[src/rtl/pkt_pkg.sv]
// Shared codes, state encoding and helpers for the packet framing sequencer.
package pkt_pkg;

    localparam logic [8:0] K28_1 = 9'h13C;
    localparam logic [8:0] K28_5 = 9'h1BC;
    localparam logic [8:0] K23_7 = 9'h1F7;
    localparam logic [8:0] K28_7 = 9'h1FC;

    localparam int SYNC_LEN_DEF = 4;
    localparam int QUIET_DEF    = 10;
    localparam int CNT_W        = 8;

    typedef enum logic [2:0] {
        ST_IDLE     = 3'd0,
        ST_SYNC     = 3'd1,
        ST_BODY     = 3'd2,
        ST_INS_K237 = 3'd3,
        ST_INS_CRC  = 3'd4,
        ST_INS_EOP  = 3'd5,
        ST_QUIET    = 3'd6
    } state_t;

    typedef enum logic [1:0] {
        SEL_PASS = 2'd0,
        SEL_K237 = 2'd1,
        SEL_CRC  = 2'd2,
        SEL_EOP  = 2'd3
    } sel_t;

    // CRC bytes leave least significant first.
    function automatic logic [7:0] crc_lane(input logic [31:0] crc, input logic [1:0] lane);
        logic [7:0] b;
        case (lane)
            2'd0:    b = crc[7:0];
            2'd1:    b = crc[15:8];
            2'd2:    b = crc[23:16];
            2'd3:    b = crc[31:24];
            default: b = 8'h00;
        endcase
        return b;
    endfunction

endpackage

[src/rtl/pkt_frame_seq_if.sv]
// Symbol stream bundle: valid, 9-bit symbol ([8]=K) and start-of-packet marker.
interface pkt_frame_seq_if;
    logic       push;
    logic [8:0] data;
    logic       start;

    modport master (output push, data, start);
    modport slave  (input  push, data, start);
endinterface

[src/rtl/pkt_crc_mux.sv]
// Output symbol selector: pass-through, K.23.7, one captured CRC byte lane, or K.28.5.
module pkt_crc_mux
    import pkt_pkg::*;
(
    input  sel_t        sel,
    input  logic [1:0]  lane,
    input  logic [8:0]  pass_data,
    input  logic [31:0] crc_cap,
    output logic [8:0]  mux_data
);

    // Symbol source selection
    always_comb begin
        mux_data = pass_data;
        case (sel)
            SEL_PASS: mux_data = pass_data;
            SEL_K237: mux_data = K23_7;
            SEL_CRC:  mux_data = {1'b0, crc_lane(crc_cap, lane)};
            SEL_EOP:  mux_data = K28_5;
            default:  mux_data = pass_data;
        endcase
    end

endmodule

[src/rtl/pkt_frame_seq.sv]
// Packet framing sequencer: passes symbols to the encoder, gates the CRC engine,
// and on K.28.5 appends K.23.7, the CRC bytes and K.28.5, then holds a quiet window.
module pkt_frame_seq
    import pkt_pkg::*;
#(
    parameter int SYNC_LEN = SYNC_LEN_DEF,
    parameter int QUIET    = QUIET_DEF
) (
    input  logic               clk,
    input  logic               reset,
    pkt_frame_seq_if.slave     sym_in,
    pkt_frame_seq_if.master    sym_out,
    output logic               crc_clr,
    output logic               crc_en,
    output logic [7:0]         crc_byte,
    input  logic [31:0]        crc_result,
    output logic               busy,
    output logic               proto_err
);

    state_t             state_r, state_nxt_s;
    logic [CNT_W-1:0]   sync_cnt_r, sync_nxt_s;
    // qcnt_r is 1 in the cycle after the K.28.5 input and counts every busy cycle
    logic [CNT_W-1:0]   qcnt_r;
    logic [31:0]        crc_cap_r;
    logic               err_s, pass_s, capture_s, busy_nxt_s, out_valid_s, quiet_done_s;
    logic               is_k281_s, is_k285_s, is_k287_s;
    logic [1:0]         lane_s;
    logic [8:0]         mux_data_s;
    sel_t               sel_s;

    assign is_k281_s    = (sym_in.data == K28_1);
    assign is_k285_s    = (sym_in.data == K28_5);
    assign is_k287_s    = (sym_in.data == K28_7);
    assign quiet_done_s = (qcnt_r >= CNT_W'(QUIET - 1));
    assign lane_s       = qcnt_r[1:0] - 2'd1;
    assign busy_nxt_s   = (state_nxt_s inside {ST_INS_K237, ST_INS_CRC, ST_INS_EOP, ST_QUIET});
    assign out_valid_s  = pass_s || (sel_s != SEL_PASS);

    // Next-state, framing checks and CRC gating
    always_comb begin
        state_nxt_s = state_r;
        sync_nxt_s  = sync_cnt_r;
        err_s       = 1'b0;
        pass_s      = 1'b0;
        capture_s   = 1'b0;
        sel_s       = SEL_PASS;
        crc_clr     = 1'b0;
        crc_en      = 1'b0;
        crc_byte    = sym_in.data[7:0];
        case (state_r)
            ST_IDLE, ST_SYNC, ST_BODY: begin
                if (sym_in.push && sym_in.start) begin
                    pass_s  = 1'b1;
                    crc_clr = 1'b1;
                    if (is_k281_s) begin
                        err_s       = (state_r != ST_IDLE);
                        sync_nxt_s  = 8'd1;
                        state_nxt_s = (SYNC_LEN <= 1) ? ST_BODY : ST_SYNC;
                    end else begin
                        err_s       = 1'b1;
                        sync_nxt_s  = 8'd0;
                        state_nxt_s = ST_BODY;
                        crc_en      = !is_k285_s;
                    end
                end else if (sym_in.push && (state_r == ST_IDLE)) begin
                    pass_s = 1'b1;
                    err_s  = 1'b1;
                end else if (sym_in.push && (state_r == ST_SYNC)) begin
                    pass_s = 1'b1;
                    if (is_k281_s) begin
                        sync_nxt_s  = sync_cnt_r + 8'd1;
                        state_nxt_s = (sync_nxt_s >= CNT_W'(SYNC_LEN)) ? ST_BODY : ST_SYNC;
                    end else begin
                        // A short sync turns this symbol into the first body byte
                        err_s       = 1'b1;
                        state_nxt_s = ST_BODY;
                        crc_en      = !is_k285_s;
                    end
                end else if (sym_in.push && (state_r == ST_BODY)) begin
                    if (is_k285_s) begin
                        capture_s   = 1'b1;
                        sel_s       = SEL_K237;
                        state_nxt_s = ST_INS_K237;
                    end else begin
                        pass_s = 1'b1;
                        err_s  = is_k287_s;
                        crc_en = !is_k281_s;
                    end
                end else begin
                    state_nxt_s = state_r;
                end
            end
            ST_INS_K237: begin
                err_s       = sym_in.push;
                sel_s       = SEL_CRC;
                state_nxt_s = ST_INS_CRC;
            end
            ST_INS_CRC: begin
                err_s = sym_in.push;
                if (qcnt_r == 8'd5) begin
                    sel_s       = SEL_EOP;
                    state_nxt_s = ST_INS_EOP;
                end else begin
                    sel_s       = SEL_CRC;
                    state_nxt_s = ST_INS_CRC;
                end
            end
            ST_INS_EOP, ST_QUIET: begin
                err_s       = sym_in.push;
                state_nxt_s = quiet_done_s ? ST_IDLE : ST_QUIET;
            end
            default: begin
                state_nxt_s = ST_IDLE;
            end
        endcase
    end

    pkt_crc_mux u_mux (
        .sel       (sel_s),
        .lane      (lane_s),
        .pass_data (sym_in.data),
        .crc_cap   (crc_cap_r),
        .mux_data  (mux_data_s)
    );

    // State, counters, CRC capture and registered outputs
    always_ff @(posedge clk) begin
        if (reset) begin
            state_r       <= ST_IDLE;
            sync_cnt_r    <= 8'd0;
            qcnt_r        <= 8'd0;
            crc_cap_r     <= 32'd0;
            sym_out.push  <= 1'b0;
            sym_out.data  <= 9'd0;
            sym_out.start <= 1'b0;
            busy          <= 1'b0;
            proto_err     <= 1'b0;
        end else begin
            state_r    <= state_nxt_s;
            sync_cnt_r <= sync_nxt_s;
            if (capture_s) begin
                crc_cap_r <= crc_result;
                qcnt_r    <= 8'd1;
            end else if (busy) begin
                qcnt_r    <= qcnt_r + 8'd1;
            end else begin
                qcnt_r    <= 8'd0;
            end
            sym_out.push  <= out_valid_s;
            sym_out.data  <= out_valid_s ? mux_data_s : 9'd0;
            sym_out.start <= pass_s & sym_in.start;
            busy          <= busy_nxt_s;
            proto_err     <= err_s;
        end
    end

endmodule
[src/flat_wrapper.sv]
// flat-port wrapper written by rule: the top's interface ports become plain ports
module pkt_frame_seq_flat import pkt_pkg::*;
#(
    parameter int SYNC_LEN = SYNC_LEN_DEF,
    parameter int QUIET    = QUIET_DEF
)
  (clk, reset, crc_clr, crc_en, crc_byte, crc_result, busy, proto_err, sym_in_push, sym_in_data, sym_in_start, sym_out_push, sym_out_data, sym_out_start);
  pkt_frame_seq_if sym_in_i ();
  pkt_frame_seq_if sym_out_i ();
  input  logic clk;
  input  logic reset;
  output logic crc_clr;
  output logic crc_en;
  output logic [7:0] crc_byte;
  input  logic [31:0] crc_result;
  output logic busy;
  output logic proto_err;
  input wire logic [$bits(sym_in_i.push)-1:0] sym_in_push;
  input wire logic [$bits(sym_in_i.data)-1:0] sym_in_data;
  input wire logic [$bits(sym_in_i.start)-1:0] sym_in_start;
  output wire logic [$bits(sym_out_i.push)-1:0] sym_out_push;
  output wire logic [$bits(sym_out_i.data)-1:0] sym_out_data;
  output wire logic [$bits(sym_out_i.start)-1:0] sym_out_start;
  assign sym_in_i.push = sym_in_push;
  assign sym_in_i.data = sym_in_data;
  assign sym_in_i.start = sym_in_start;
  assign sym_out_push = sym_out_i.push;
  assign sym_out_data = sym_out_i.data;
  assign sym_out_start = sym_out_i.start;
  pkt_frame_seq #(.SYNC_LEN(SYNC_LEN), .QUIET(QUIET)) u_core (.clk(clk), .reset(reset), .sym_in(sym_in_i), .sym_out(sym_out_i), .crc_clr(crc_clr), .crc_en(crc_en), .crc_byte(crc_byte), .crc_result(crc_result), .busy(busy), .proto_err(proto_err));
endmodule
[config.mk]
export PLATFORM = asap7
export DESIGN_NAME = pkt_frame_seq_flat
export DESIGN_NICKNAME = d
export VERILOG_FILES = /design/src/rtl/pkt_pkg.sv /design/src/rtl/pkt_frame_seq_if.sv /design/src/rtl/pkt_crc_mux.sv /design/src/rtl/pkt_frame_seq.sv /design/src/flat_wrapper.sv
export SDC_FILE = /design/constraint.sdc
export NUM_CORES = 1
export LEC_CHECK = 0
export BUFFER_PORTS_ARGS = -buffer_cell BUFx2_ASAP7_75t_R
export CORE_UTILIZATION = 31
export CORNER = TC
export CTS_BUF_LIST = BUFx8_ASAP7_75t_R BUFx16f_ASAP7_75t_R
export CTS_CLUSTER_DIAMETER = 20
export DETAILED_ROUTE_END_ITERATION = 7
export PLACE_DENSITY = 0.51
export SLEW_MARGIN = 20
export SYNTH_ARGS = -nofsm -noshare
export SYNTH_HDL_FRONTEND = slang
export SYNTH_HIERARCHICAL = 1
export SYNTH_MINIMUM_KEEP_SIZE = 0
export SYNTH_SLANG_ARGS = --single-unit
[constraint.sdc]
# times in ps, capacitances in fF
create_clock -name clk -period 480 [get_ports clk]
set_clock_uncertainty 5 [all_clocks]
set_input_delay 96 -clock clk [delete_from_list [all_inputs] [get_ports clk]]
set_output_delay 96 -clock clk [all_outputs]
set_load 2 [all_outputs]
# Word level (Yosys, flattened, before mapping)
# Cells that the tools add are included.
# W data, S select, Z words.
dict set report totals {
  output_inout_bits 23
  register_bits 64
  elab_cells 116
  inputBits 45
}
dict set report classes {
  muxes 56
  bitwise_logic 3
  magnitude_cmp 2
  eq_ne 21
  n_addsub 3
  n_reduce_logical 21
}
# op n
set ops {}
lappend ops {{$pmux W9 S4} 1}
lappend ops {{$mux W1} 34}
lappend ops {{$mux W8} 4}
lappend ops {{$pmux W8 S4} 1}
lappend ops {{$eq A9 B9 Y1 const B} 3}
lappend ops {{$mux W3} 7}
lappend ops {{$eq A3 B3 Y1 const B} 6}
lappend ops {{$add A8 B1 Y8 const B} 2}
lappend ops {{$mux W2} 6}
lappend ops {{$pmux W3 S4} 1}
lappend ops {{$eq A3 B2 Y1 const B} 3}
lappend ops {{$eq A2 B2 Y1 const B} 4}
lappend ops {{$eq A8 B3 Y1 const B} 1}
lappend ops {{$ge A8 B3 Y1 const B} 1}
lappend ops {{$ge A8 B4 Y1 const B} 1}
lappend ops {{$pmux W2 S3} 1}
lappend ops {{$reduce_bool A2 Y1} 3}
lappend ops {{$reduce_or A3 Y1} 2}
lappend ops {{$eq A2 B1 Y1 const B} 2}
lappend ops {{$logic_and A1 B1 Y1} 4}
lappend ops {{$logic_not A2 Y1} 2}
lappend ops {{$reduce_and A4 Y1} 1}
lappend ops {{$reduce_bool A4 Y1} 1}
lappend ops {{$reduce_or A2 Y1} 2}
lappend ops {{11 further kinds} 13}

# Depth between registers and ports, before layout
# Gate-level depths: netlist (run 1).
dict set report logic_depth {
  depth_word 11
  depth_mapped 11
  ltp_nobuf 9
}

# Hierarchy
# Netlist (run 1), hierarchy kept.
# mod instances area_per_inst_um2 seq_area_each_um2 cells_each
set modules_own_cells {}
lappend modules_own_cells {pkt_frame_seq 1 44.571 18.662 353}
lappend modules_own_cells {pkt_crc_mux 1 6.065 0.000 64}

# Least setup slack after synthesis (run 1)
# OpenSTA, ideal clock, no wires.
dict set report synth_timing {
  path_type {input port to flip-flop}
  start {in sym_in_start}
  end {reg, netlist name u_core/sym_out.data[3]}
  setup_ps 14.2
  required_ps 460.8
  setup_slack_ps 123.1
  arrival_time_ps 337.8
  stages 11
  path_buffers 2
  path_cell_list {BUFx3 AO21x1 AND2x2 OR5x1 BUFx3 NAND2x2 INVx1 AND2x2 OAI21x1 OA21x2 AND2x4}
}
dict set report synth_between {
  elab_cells_between_ends 14
  cone_classes {eq/ne: 3; mux: 5; bitwise: 1; reduce/logical: 5}
}
# item line
set synth_lines {}
lappend synth_lines {{from (decl)} flat_wrapper.sv:20} ;# input wire logic [$bits(sym_in_i.start)-1:0] sym_in_start;
lappend synth_lines {{$logic_and A1 B1 Y1 *} pkt_frame_seq.sv:53} ;# if (sym_in.push && sym_in.start) begin
lappend synth_lines {{$mux W2 *} pkt_frame_seq.sv:53}
lappend synth_lines {{$pmux W2 S3 *} pkt_frame_seq.sv:51} ;# case (state_r)
lappend synth_lines {{net u_core.sel_s[0]} pkt_frame_seq.sv:30} ;# sel_t sel_s;
lappend synth_lines {{$eq A2 B2 Y1, or another cell as far along} pkt_crc_mux.sv:15} ;# case (sel)
lappend synth_lines {{$pmux W9 S4 *} pkt_crc_mux.sv:15}
lappend synth_lines {{net u_core.mux_data_s[3]} pkt_frame_seq.sv:29} ;# logic [8:0] mux_data_s;
# Mark *: on every way through the listed nets, which the timed path passes. The rest lies on a longest branch.
# A chain may end at the register's enable or synchronous reset.

# Worst setup path after layout (run 1)
dict set report layout_timing {
  start {reg u_core.state_r[0]}
  end {reg u_core.crc_cap_r[13]}
}
dict set report layout_between {
  elab_chain_len 7
  elab_cells_between_ends 12
  cone_classes {eq/ne: 2; mux: 5; reduce/logical: 5}
}
# item line
set layout_lines {}
lappend layout_lines {{from (decl)} pkt_frame_seq.sv:21} ;# state_t state_r, state_nxt_s;
lappend layout_lines {{from (signal assigned)} pkt_frame_seq.sv:140} ;# state_r <= state_nxt_s;
lappend layout_lines {{$eq A3 B2 Y1} {pkt_frame_seq.sv:51, pkt_frame_seq.sv:80}}
lappend layout_lines {{$logic_and A1 B1 Y1} pkt_frame_seq.sv:80} ;# end else if (sym_in.push && (state_r == ST_BODY)) begin
lappend layout_lines {{$mux W1} pkt_frame_seq.sv:80}
lappend layout_lines {{$mux W1} pkt_frame_seq.sv:69} ;# end else if (sym_in.push && (state_r == ST_SYNC)) begin
lappend layout_lines {{$mux W1} pkt_frame_seq.sv:66} ;# end else if (sym_in.push && (state_r == ST_IDLE)) begin
lappend layout_lines {{$mux W1} pkt_frame_seq.sv:53}
lappend layout_lines {{$mux W1 *} pkt_frame_seq.sv:51}
lappend layout_lines {{to (signal assigned)} pkt_frame_seq.sv:143} ;# crc_cap_r <= crc_result;
lappend layout_lines {{to (decl)} pkt_frame_seq.sv:25} ;# logic [31:0] crc_cap_r;
# Mark *: on every way between the ends. The rest lies on a longest branch, timed or not.

==> flow_summary.toml, run 1 <==
[status]
status = "finished, final reports clean"

[drt]
drt_iter0_markers = 119
dr_wl_m3_um = 450
viasPerCell = 6.345
final_antenna_net_count = 0
top_layer_used = "M5"
drtPass1Iterations = 4
wl_um = 1026
drt-m2-wl_um = 436
wl_per_cell_um = 1.816
num_vias = 3585
dr_wl_m4_um = 89
drc = 0

[critical_path]
r2r_cells = 6
r2r_slack_ps = 103
crit_arrival_ps = 413
startpoint = "u_core/state_r[0]"
crit_path_max_fanout = 67
r2r-start = "u_core/state_r[0]"
r2r-end = "u_core/crc_cap_r[13]"
worst_ep_required_time_ps = 516
cp-start-kind = "flip-flop"
crit_path_end_kind = "flip-flop"
critPathKind = "reg2reg"
crit_end = "u_core/crc_cap_r[13]"

[cells_and_area]
synthToLayoutAreaGrowth_pct = 15.38
final_common_cell = "INVx1"
nets = 511
drive_above_1_share = 0.3779
antenna_cells = 0
final_cell_mix = "INVx1 (74), BUFx2 (67), DFFHQNx1 (64), NAND2x1 (56), OA211x2 (42)"

[synth]
synth_seq_cells = 64
yosys_warnings = 34
synth_area_per_cell_um2 = 0.1214
syn_inst = 417
syn-cell-area_um2 = 50.64
synth_top_cell_area_share = 0.3686
syn-num-nets = 462
yosysUniqueCellTypes = 39
post-synth-top-area-cell = "DFFHQNx1"
ys_seq_area_frac = 0.3686
synth_area_leaders = "DFFHQNx1 (37%), NAND2x1 (9.7%), OA211x2 (9.7%)"

[floorplanning]
fp.dieW_um = 14.78
die_area_um2 = 218.4
start_util = 0.3131
coreArea_um2 = 161.7
die_h_um = 14.78
io_pins = 68
rows = 47

[cts]
cts_resized = 0
cts_buffer_depth = 2
htreeDepth = 3
clkSinkCount = 64
cts_setup_buffers = 0
hold_buffers = 0
clock_latency_ps = 54
clkTransAtPathRegs_ps = 16
cts_tree = "done"
cts_root_buf = "BUFx8"
cts-buffers-inserted = 9

[timing]
maxSlewHeadroom = 0.5347
worst_pin_slew_ps = 148.9
slew_viol_final = 0
final_hold_viol_count = 0
setup_viol = 0
clock.fmax_mhz = 2649
fin_ws_ps = 102.6
setup_tns_ps = 0
fin_crit_sh = 0.7863
rsz0062_at_grt = "false"
fin_crit_ps = 377.4

[power_and_ir_drop]
p_int_mw = 0.2779
comb_power_share = 0.081
net-switching-power_mw = 0.08355
seq_power_share = 0.448
clkPwrFrac = 0.471
swShare = 0.2311
power_density_nw_per_um2 = 6188
peakVddDrop_uv = 1831
p_leak_nw = 55.64

[global_routing]
grt_max_degree = 68
grt_pass1_wl_um = 1593
track_usage = 0.05927
grt_overflow = 0
grt_pass1_vias = 3321

[place]
dp_slack_ps = 85.58
hpwl_um = 757.6
gp_congestion = 0.5278
port_buffers = 67

[run]
cap_violations = 0

[hold_path]
holdCritPathClass = "reg2reg"
-- worst max-delay path, cell delays in order, from the launching register on --
cell,delay [ps]
DFFHQNx1,88
INVx2,27
OR3x1,43
OR5x1,62
BUFx6f,41
NAND2x1,28
OA211x2,31
-- registers in the layout, indices dropped and copies added, names as in the netlist --
name	count
u_core/sym_out.start	1
u_core/proto_err	1
u_core/sync_cnt_r	8
u_core/crc_cap_r	32
u_core/sym_out.push	1
u_core/qcnt_r	8
u_core/busy	1
u_core/state_r	3
u_core/sym_out.data	9
-- cell families after synthesis --
| logic type | share of synthesized area |
|---|---|
| buffers and inverters | 0.1261 |
| XOR/XNOR | 0.009502 |
| AND/OR/NAND/NOR | 0.2566 |
| flip-flops | 0.3686 |
| AO/OA/AOI/OAI | 0.2393 |
-- per-stage QoR --
stage / power (mW) / util / std cells / hold slack, ps / area, um2
2_1_floorplan: 0.1868 / - / 417 / 61.46 / 50.64
3_3_place_gp: 0.1966 / 0.3443 / 549 / 64.26 / 55.68
3_5_place_dp: 0.1967 / 0.3443 / 549 / 64.81 / 55.68
4_1_cts: 0.3646 / 0.3613 / 565 / 65.28 / 58.42
5_1_grt: 0.3710 / 0.3613 / 565 / 63.45 / 58.42
6_report: 0.3615 / 0.3613 / 565 / 64.30 / 58.42
-- cell type report --
class | instances | area [um2]
fill | 839 | 103.3
multi-input combinational | 244 | 25.59
sequential | 64 | 18.66
timing repair buffer | 71 | 5.293
inverter | 76 | 3.397
tap | 94 | 2.741
clock buffer | 12 | 2.391
clock inverter | 4 | 0.3499
-- Yosys cell counts --
| cell type | n |
|---|---|
| INVx1 | 74 |
| DFFHQNx1 | 64 |
| NAND2x1 | 56 |
| OA211x2 | 42 |
| AO21x1 | 21 |
| BUFx2 | 21 |
| OR3x1 | 18 |
| AOI21x1 | 11 |
| AND2x2 | 10 |
| AND3x1 | 10 |
| AND2x4 | 9 |
| OA21x2 | 9 |
| OR4x1 | 8 |
| BUFx3 | 7 |
| OR2x2 | 7 |
| OAI21x1 | 6 |
| NOR2x1 | 5 |
| BUFx6f | 4 |
| AND4x1 | 3 |
| AND5x1 | 3 |
| AO221x2 | 3 |
| AO32x1 | 3 |
| OR5x1 | 3 |
| XNOR2x2 | 3 |
| AO221x1 | 2 |
| OA22x2 | 2 |
| AOI211x1 | 1 |
| AOI221x1 | 1 |
| AOI22x1 | 1 |
| BUFx12f | 1 |
| INVx2 | 1 |
| INVx5 | 1 |
| NAND2x2 | 1 |
| NAND3x1 | 1 |
| NOR3x1 | 1 |
| OA222x2 | 1 |
| OA31x2 | 1 |
| OAI22x1 | 1 |
| OR2x4 | 1 |
-- metal layers --
metal  up-vias  global-route usage
M6           0                   0
M5           0             0.02633
M1        1487                   -
M4          42             0.02547
M3         175              0.1010
M7           -                   0
M2        1881              0.1402
-- how the worst min path moves through the flow --
stage,start,endpoint,slack [ps],cells past startpoint
final,u_core/busy,u_core/qcnt_r[0],64,3
after global routing,crc_result[12],u_core/crc_cap_r[12],63,2
after CTS,u_core/busy,u_core/qcnt_r[0],65,3
after detailed placement,u_core/busy,u_core/qcnt_r[0],65,3
after global placement,u_core/qcnt_r[6],u_core/qcnt_r[6],64,2
after floorplan,u_core/sync_cnt_r[0],u_core/sync_cnt_r[0],61,1
-- power by group through the flow --
stage,registers (mW),clock network [mW],logic [mW]
floorplan,0.167,0,0.0201
global placement,0.167,0,0.0294
detailed placement,0.167,0,0.0294
CTS,0.162,0.173,0.0295
global route,0.162,0.178,0.0307
finish,0.162,0.170,0.0292
Note: power is estimated with default switching activity, not from simulation.
==> inputs of run 2 (changes only) <==
--- a/config.mk
+++ b/config.mk
@@ -11,7 +11,7 @@
 export CTS_BUF_LIST = BUFx8_ASAP7_75t_R BUFx16f_ASAP7_75t_R
 export CTS_CLUSTER_DIAMETER = 20
 export DETAILED_ROUTE_END_ITERATION = 7
-export PLACE_DENSITY = 0.51
+export PLACE_DENSITY = 0.53
 export SLEW_MARGIN = 20
 export SYNTH_ARGS = -nofsm -noshare
 export SYNTH_HDL_FRONTEND = slang
==> constraint.sdc (replaced) <==
# times in ps, capacitances in fF
create_clock -name clk -period 320 [get_ports clk]
set_clock_uncertainty 5 [all_clocks]
set_input_delay 64 -clock clk [delete_from_list [all_inputs] [get_ports clk]]
set_output_delay 64 -clock clk [all_outputs]
set_load 2 [all_outputs]
==> run 2 against run 1 <==
The run now ends with setup timing unresolved. Clock power rose by 28%. Combinational power rose by 69%. Die area did not move. Sequential share of layout area fell by 1.5 points. First-iteration DRC count fell by 20%. Critical path type unchanged.
==> flow_summary.toml, run 2 (synthesis results as in run 1) <==
[cts]
cts_tree = "done"
cts_buffer_depth = 2
htreeDepth = 3
clkSinkCount = 64
cts-buffers-inserted = 9
hold_buffers = 0
clkTransAtPathRegs_ps = 17
cts_root_buf = "BUFx8"
clock_latency_ps = 55

[cells_and_area]
reg_top3 = "u_core/crc_cap_r: 32 flops, u_core/sym_out.data: 9 flops"
drive_above_1_share = 0.4238
final_cell_mix = "INVx1 (73), BUFx2 (67), DFFHQNx1 (64), NAND2x1 (55), OA211x2 (42)"
regMostFlops = "u_core/crc_cap_r"
largest_reg_flops = 32
antenna_cells = 0
nets = 545
final_common_cell = "INVx1"
fin_util = 0.3794
synthToLayoutAreaGrowth_pct = 21.16

[floorplanning]
io_pins = 68
die_area_um2 = 218.4
start_util = 0.3131
rows = 47
fp.dieW_um = 14.78
coreArea_um2 = 161.7
die_h_um = 14.78

[critical_path]
crit_path_max_fanout = 7
crit_path_end_kind = "flip-flop"
crit_arrival_ps = 358
critPathKind = "reg2reg"
crit_chain = "BUFx6f -> OR4x1 -> OR5x1 -> NAND2x2 -> INVx2 -> AND2x4 -> OAI21x1 -> OA21x2 -> AND2x4"
timing.critical_path.mode_cell = "AND2x4"
cp_num_buf_inv = 2
crit_family = "simple AND/OR/NAND/NOR gates"
cp-start-kind = "flip-flop"
worst_ep_required_time_ps = 358
cp_slowest_cell = "DFFHQNx1"
critical-path-max-stage-delay_ps = 66

[global_routing]
track_usage = 0.06002
grt_pass1_vias = 3590
grt_overflow = 0
grt_max_degree = 33
grt_pass1_wl_um = 1651

[drt]
drt_iter0_markers = 95
num_vias = 3674
wl_um = 1052
final_antenna_net_count = 0
viasPerCell = 6.134
drc = 0
wl_per_cell_um = 1.756
drtPass1Iterations = 4

[power_and_ir_drop]
p_int_mw = 0.3814
p_leak_nw = 61.87
peakVddDrop_uv = 2348
seq_power_share = 0.477
clkPwrFrac = 0.426
net-switching-power_mw = 0.1265
power_density_nw_per_um2 = 8279
comb_power_share = 0.097
power_mw = 0.5080
swShare = 0.2491

[timing]
fin_crit_sh = 1.001
slew_viol_final = 0
fin_crit_ps = 320.3
final_hold_viol_count = 0
clock.fmax_mhz = 3122
maxSlewHeadroom = 0.7909
fin_ws_ps = -0.3100
worst_pin_slew_ps = 66.92
rsz0062_at_grt = "true"
setup_viol = 3

[place]
gp_congestion = 0.5169
hpwl_um = 803.3
port_buffers = 67

[status]
violations = "setup timing"
status = "complete, but fails checks"

[run]
cap_violations = 0

[hold_path]
holdCritPathClass = "in2reg"
-- run 2: cell types whose count changed in the layout (fill, tap and decap cells not counted) --
cell / change
AND2x4: +1
NAND2x2: +1
NAND2x1: -1
BUFx16f: -2
INVx6: -1
BUFx3: +29
AND2x2: -1
INVx1: -1
BUFx6f: +5
INVx3: +2
INVx5: +2
-- run 2: final timing paths --
kind / startpoint / to / slack, ps / cells after the start
setup / recovery: u_core/state_r[2] / u_core/sym_out.data[3] / -0.3 / 9
hold reg to reg: u_core/sync_cnt_r[0] / u_core/sync_cnt_r[0] / 66 / 1
setup reg to reg: u_core/state_r[2] / u_core/sym_out.data[3] / -0.3 / 9
hold / removal: crc_result[18] / u_core/crc_cap_r[18] / 35 / 2
-- run 2: power groups by stage --
stage / registers [mW] / logic [mW] / clock network, mW
floorplan: 0.250 / 0.0302 / 0
global placement: 0.250 / 0.0486 / 0
detailed placement: 0.250 / 0.0487 / 0
CTS: 0.242 / 0.0492 / 0.220
global route: 0.242 / 0.0517 / 0.228
finish: 0.242 / 0.0493 / 0.217
-- run 2: metal layers --
layer,part of all wire,wire (um),global-route usage
M7,0,0,0
M5,0.040,42,0.02191
M4,0.078,82,0.02566
M2,0.45,478,0.1444
M6,0,0,0
M3,0.43,449,0.1038
-- run 2: what timing repair did --
item	CTS	global route
setup buffers	2	2
setup endpoints to repair	10	39
resized for setup	1	2
pin swaps	3	3
cloned	0	0
-- run 2: final cells by class --
| class | instances | area (um2) |
|---|---|---|
| Clock inverter | 6 | 0.5249 |
| Clock buffer | 10 | 1.750 |
| Sequential cell | 64 | 18.66 |
| Multi-Input combinational cell | 244 | 25.70 |
| Fill cell | 832 | 100.4 |
| Tap cell | 94 | 2.741 |
| Inverter | 76 | 3.412 |
| Timing Repair Buffer | 105 | 8.558 |
-- run 2: metrics by stage --
step / hold slack, ps / setup TNS [ps] / worst slack [ps] / std cells / area (um2)
4_1_cts: 33.26 / -2.795 / -1.663 / 597 / 61.06
5_1_grt: 31.41 / -165.6 / -9.838 / 599 / 61.35
3_5_place_dp: 67.21 / -495.6 / -15.77 / 579 / 58.55
6_report: 34.79 / -0.4719 / -0.3100 / 599 / 61.35
3_3_place_gp: 65.02 / -354.1 / -11.47 / 579 / 58.55
2_1_floorplan: 61.46 / 0 / 0.3715 / 417 / 50.71
==> inputs of run 3 (changes only) <==
--- a/config.mk
+++ b/config.mk
@@ -18,3 +18,4 @@
 export SYNTH_HIERARCHICAL = 1
 export SYNTH_MINIMUM_KEEP_SIZE = 0
 export SYNTH_SLANG_ARGS = --single-unit
+export TNS_END_PERCENT = 20
==> run 3 against run 2 <==
The flow still finishes with violations (setup timing). First-iteration DRC count decreased by 11%. Clock power about the same. Largest cell class unchanged. Largest power group unchanged. Register-to-register slack barely moved. Final cell count down 0.33%. Combinational power about the same. Critical endpoint unchanged. Sequential power is essentially flat. Highest routed layer unchanged. Die area is the same. Non-clock buffer count is 2 lower.
==> flow_summary.toml, run 3 (synthesis results as in run 1) <==
[cells_and_area]
drive_above_1_share = 0.4215
largest_reg_flops = 32
antenna_cells = 0
design_area_um2 = 61.13
regMostFlops = "u_core/crc_cap_r"
reg_top3 = "u_core/crc_cap_r: 32 flops, u_core/sym_out.data: 9 flops"
nets = 543
final_cell_mix = "INVx1 (73), BUFx2 (66), DFFHQNx1 (64), NAND2x1 (55), OA211x2 (42)"
synthToLayoutAreaGrowth_pct = 20.73
final_common_cell = "INVx1"

[global_routing]
grt_overflow = 0
track_usage = 0.06002
grt_pass1_wl_um = 1651
grt_pass1_vias = 3590
grt_max_degree = 33

[cts]
clkTransAtPathRegs_ps = 17
clkSinkCount = 64
clock_latency_ps = 55
cts-buffers-inserted = 9
cts_buffer_depth = 2
cts_tree = "done"
cts_root_buf = "BUFx8"
hold_buffers = 0
htreeDepth = 3

[critical_path]
r2r_cells = 9
critPathKind = "reg2reg"
worst-path-stages = 9
cp-start-kind = "flip-flop"
cp_slowest_cell = "DFFHQNx1"
crit_path_end_kind = "flip-flop"
crit_family = "simple AND/OR/NAND/NOR gates"
critical-path-max-stage-delay_ps = 66
worst_ep_required_time_ps = 357
timing.critical_path.mode_cell = "AND2x4"
crit_chain = "BUFx6f -> OR4x1 -> OR5x1 -> NAND2x2 -> INVx2 -> AND2x4 -> OAI21x1 -> OA21x2 -> AND2x4"
crit_arrival_ps = 358
cp_num_buf_inv = 2
crit_path_max_fanout = 7

[floorplanning]
die_h_um = 14.78
die_area_um2 = 218.4
rows = 47
io_pins = 68
fp.dieW_um = 14.78
coreArea_um2 = 161.7
start_util = 0.3131

[drt]
final_antenna_net_count = 0
drtPass1Iterations = 3
dr_wl_m4_um = 81
dr_wl_m3_um = 448
drt_iter0_markers = 85
wl_per_cell_um = 1.754
wl_um = 1047
drc = 0
viasPerCell = 6.156
num_vias = 3675
drt-m2-wl_um = 476

[timing]
holdWs_ps = 34.96
fin_ws_ps = -1.098
maxSlewHeadroom = 0.7909
slew_viol_final = 0
final_hold_viol_count = 0
fin_crit_sh = 1.003
setup_tns_ps = -2.880
clock.fmax_mhz = 3114
setup_viol = 4
fin_crit_ps = 321.1
rsz0062_at_grt = "true"
worst_pin_slew_ps = 66.92

[status]
status = "complete, but fails checks"
violations = "setup timing"

[power_and_ir_drop]
p_leak_nw = 61.35
peakVddDrop_uv = 2347
power_mw = 0.5076
power_density_nw_per_um2 = 8304

[hold_path]
holdCritPathClass = "in2reg"
min_delay_path_depth = 2

[place]
port_buffers = 67
gp_congestion = 0.5169
placed_cell_area_um2 = 58.55
hpwl_um = 803.3

[run]
cap_violations = 0
[run 3: cell types whose count changed in the layout (fill, tap and decap cells not counted), sizes merged]
cell,change
BUF,-2
[run 3: repair_timing]
item	4_1_cts	5_1_grt
pin swaps	3	3
setup endpoints to repair	10	39
setup buffers	2	0
resized for setup	1	2
[run 3: path summary, 6_finish.rpt]
check	start	end	slack, ps
worst max-delay path	u_core/state_r[2]	u_core/sym_out.data[3]	-1
worst min-delay path	crc_result[18]	u_core/crc_cap_r[18]	35
worst max register to register	u_core/state_r[2]	u_core/sym_out.data[3]	-1
worst min register to register	u_core/sync_cnt_r[0]	u_core/sync_cnt_r[0]	66
[run 3: report_power, final]
part           switching [mW]  internal [mW]  total, mW
clock network           0.101          0.115      0.217
registers             0.00134          0.241      0.242
logic                  0.0236         0.0254     0.0490
total                   0.126          0.381      0.508
[run 3: metal layers]
layer | GRT usage | up-vias | share of wire
M7 | 0 | - | 0
M6 | 0 | 0 | 0
M5 | 0.02191 | 0 | 0.040
M4 | 0.02566 | 38 | 0.077
M3 | 0.1038 | 145 | 0.43
M2 | 0.1444 | 1941 | 0.45
M1 | - | 1551 | -
[run 3: per-stage QoR]
| stage | utilization | std cells | worst slack (ps) |
|---|---|---|---|
| 2_1_floorplan | - | 417 | 0.3715 |
| 3_3_place_gp | 0.3621 | 579 | -11.47 |
| 3_5_place_dp | 0.3621 | 579 | -15.77 |
| 4_1_cts | 0.3776 | 597 | -1.663 |
| 5_1_grt | 0.3780 | 597 | -9.838 |
| 6_report | 0.3780 | 597 | -1.098 |
[run 3: final cells by class]
| type | count | area [um2] |
|---|---|---|
| fillers | 831 | 100.6 |
| multi-input cells | 244 | 25.70 |
| flip-flops and latches | 64 | 18.66 |
| repair buffers | 103 | 8.340 |
| inverters | 76 | 3.412 |
| well taps | 94 | 2.741 |
| clock buffers | 10 | 1.750 |
| clock inverters | 6 | 0.5249 |
[run 3: worst reg2reg max path, delay by kind of cell, from the launching register on]
family	cells	stage delay (ps)
AO/OA/AOI/OAI	2	30
buffers and inverters	2	42
flip-flops	1	66
AND/OR/NAND/NOR	5	166
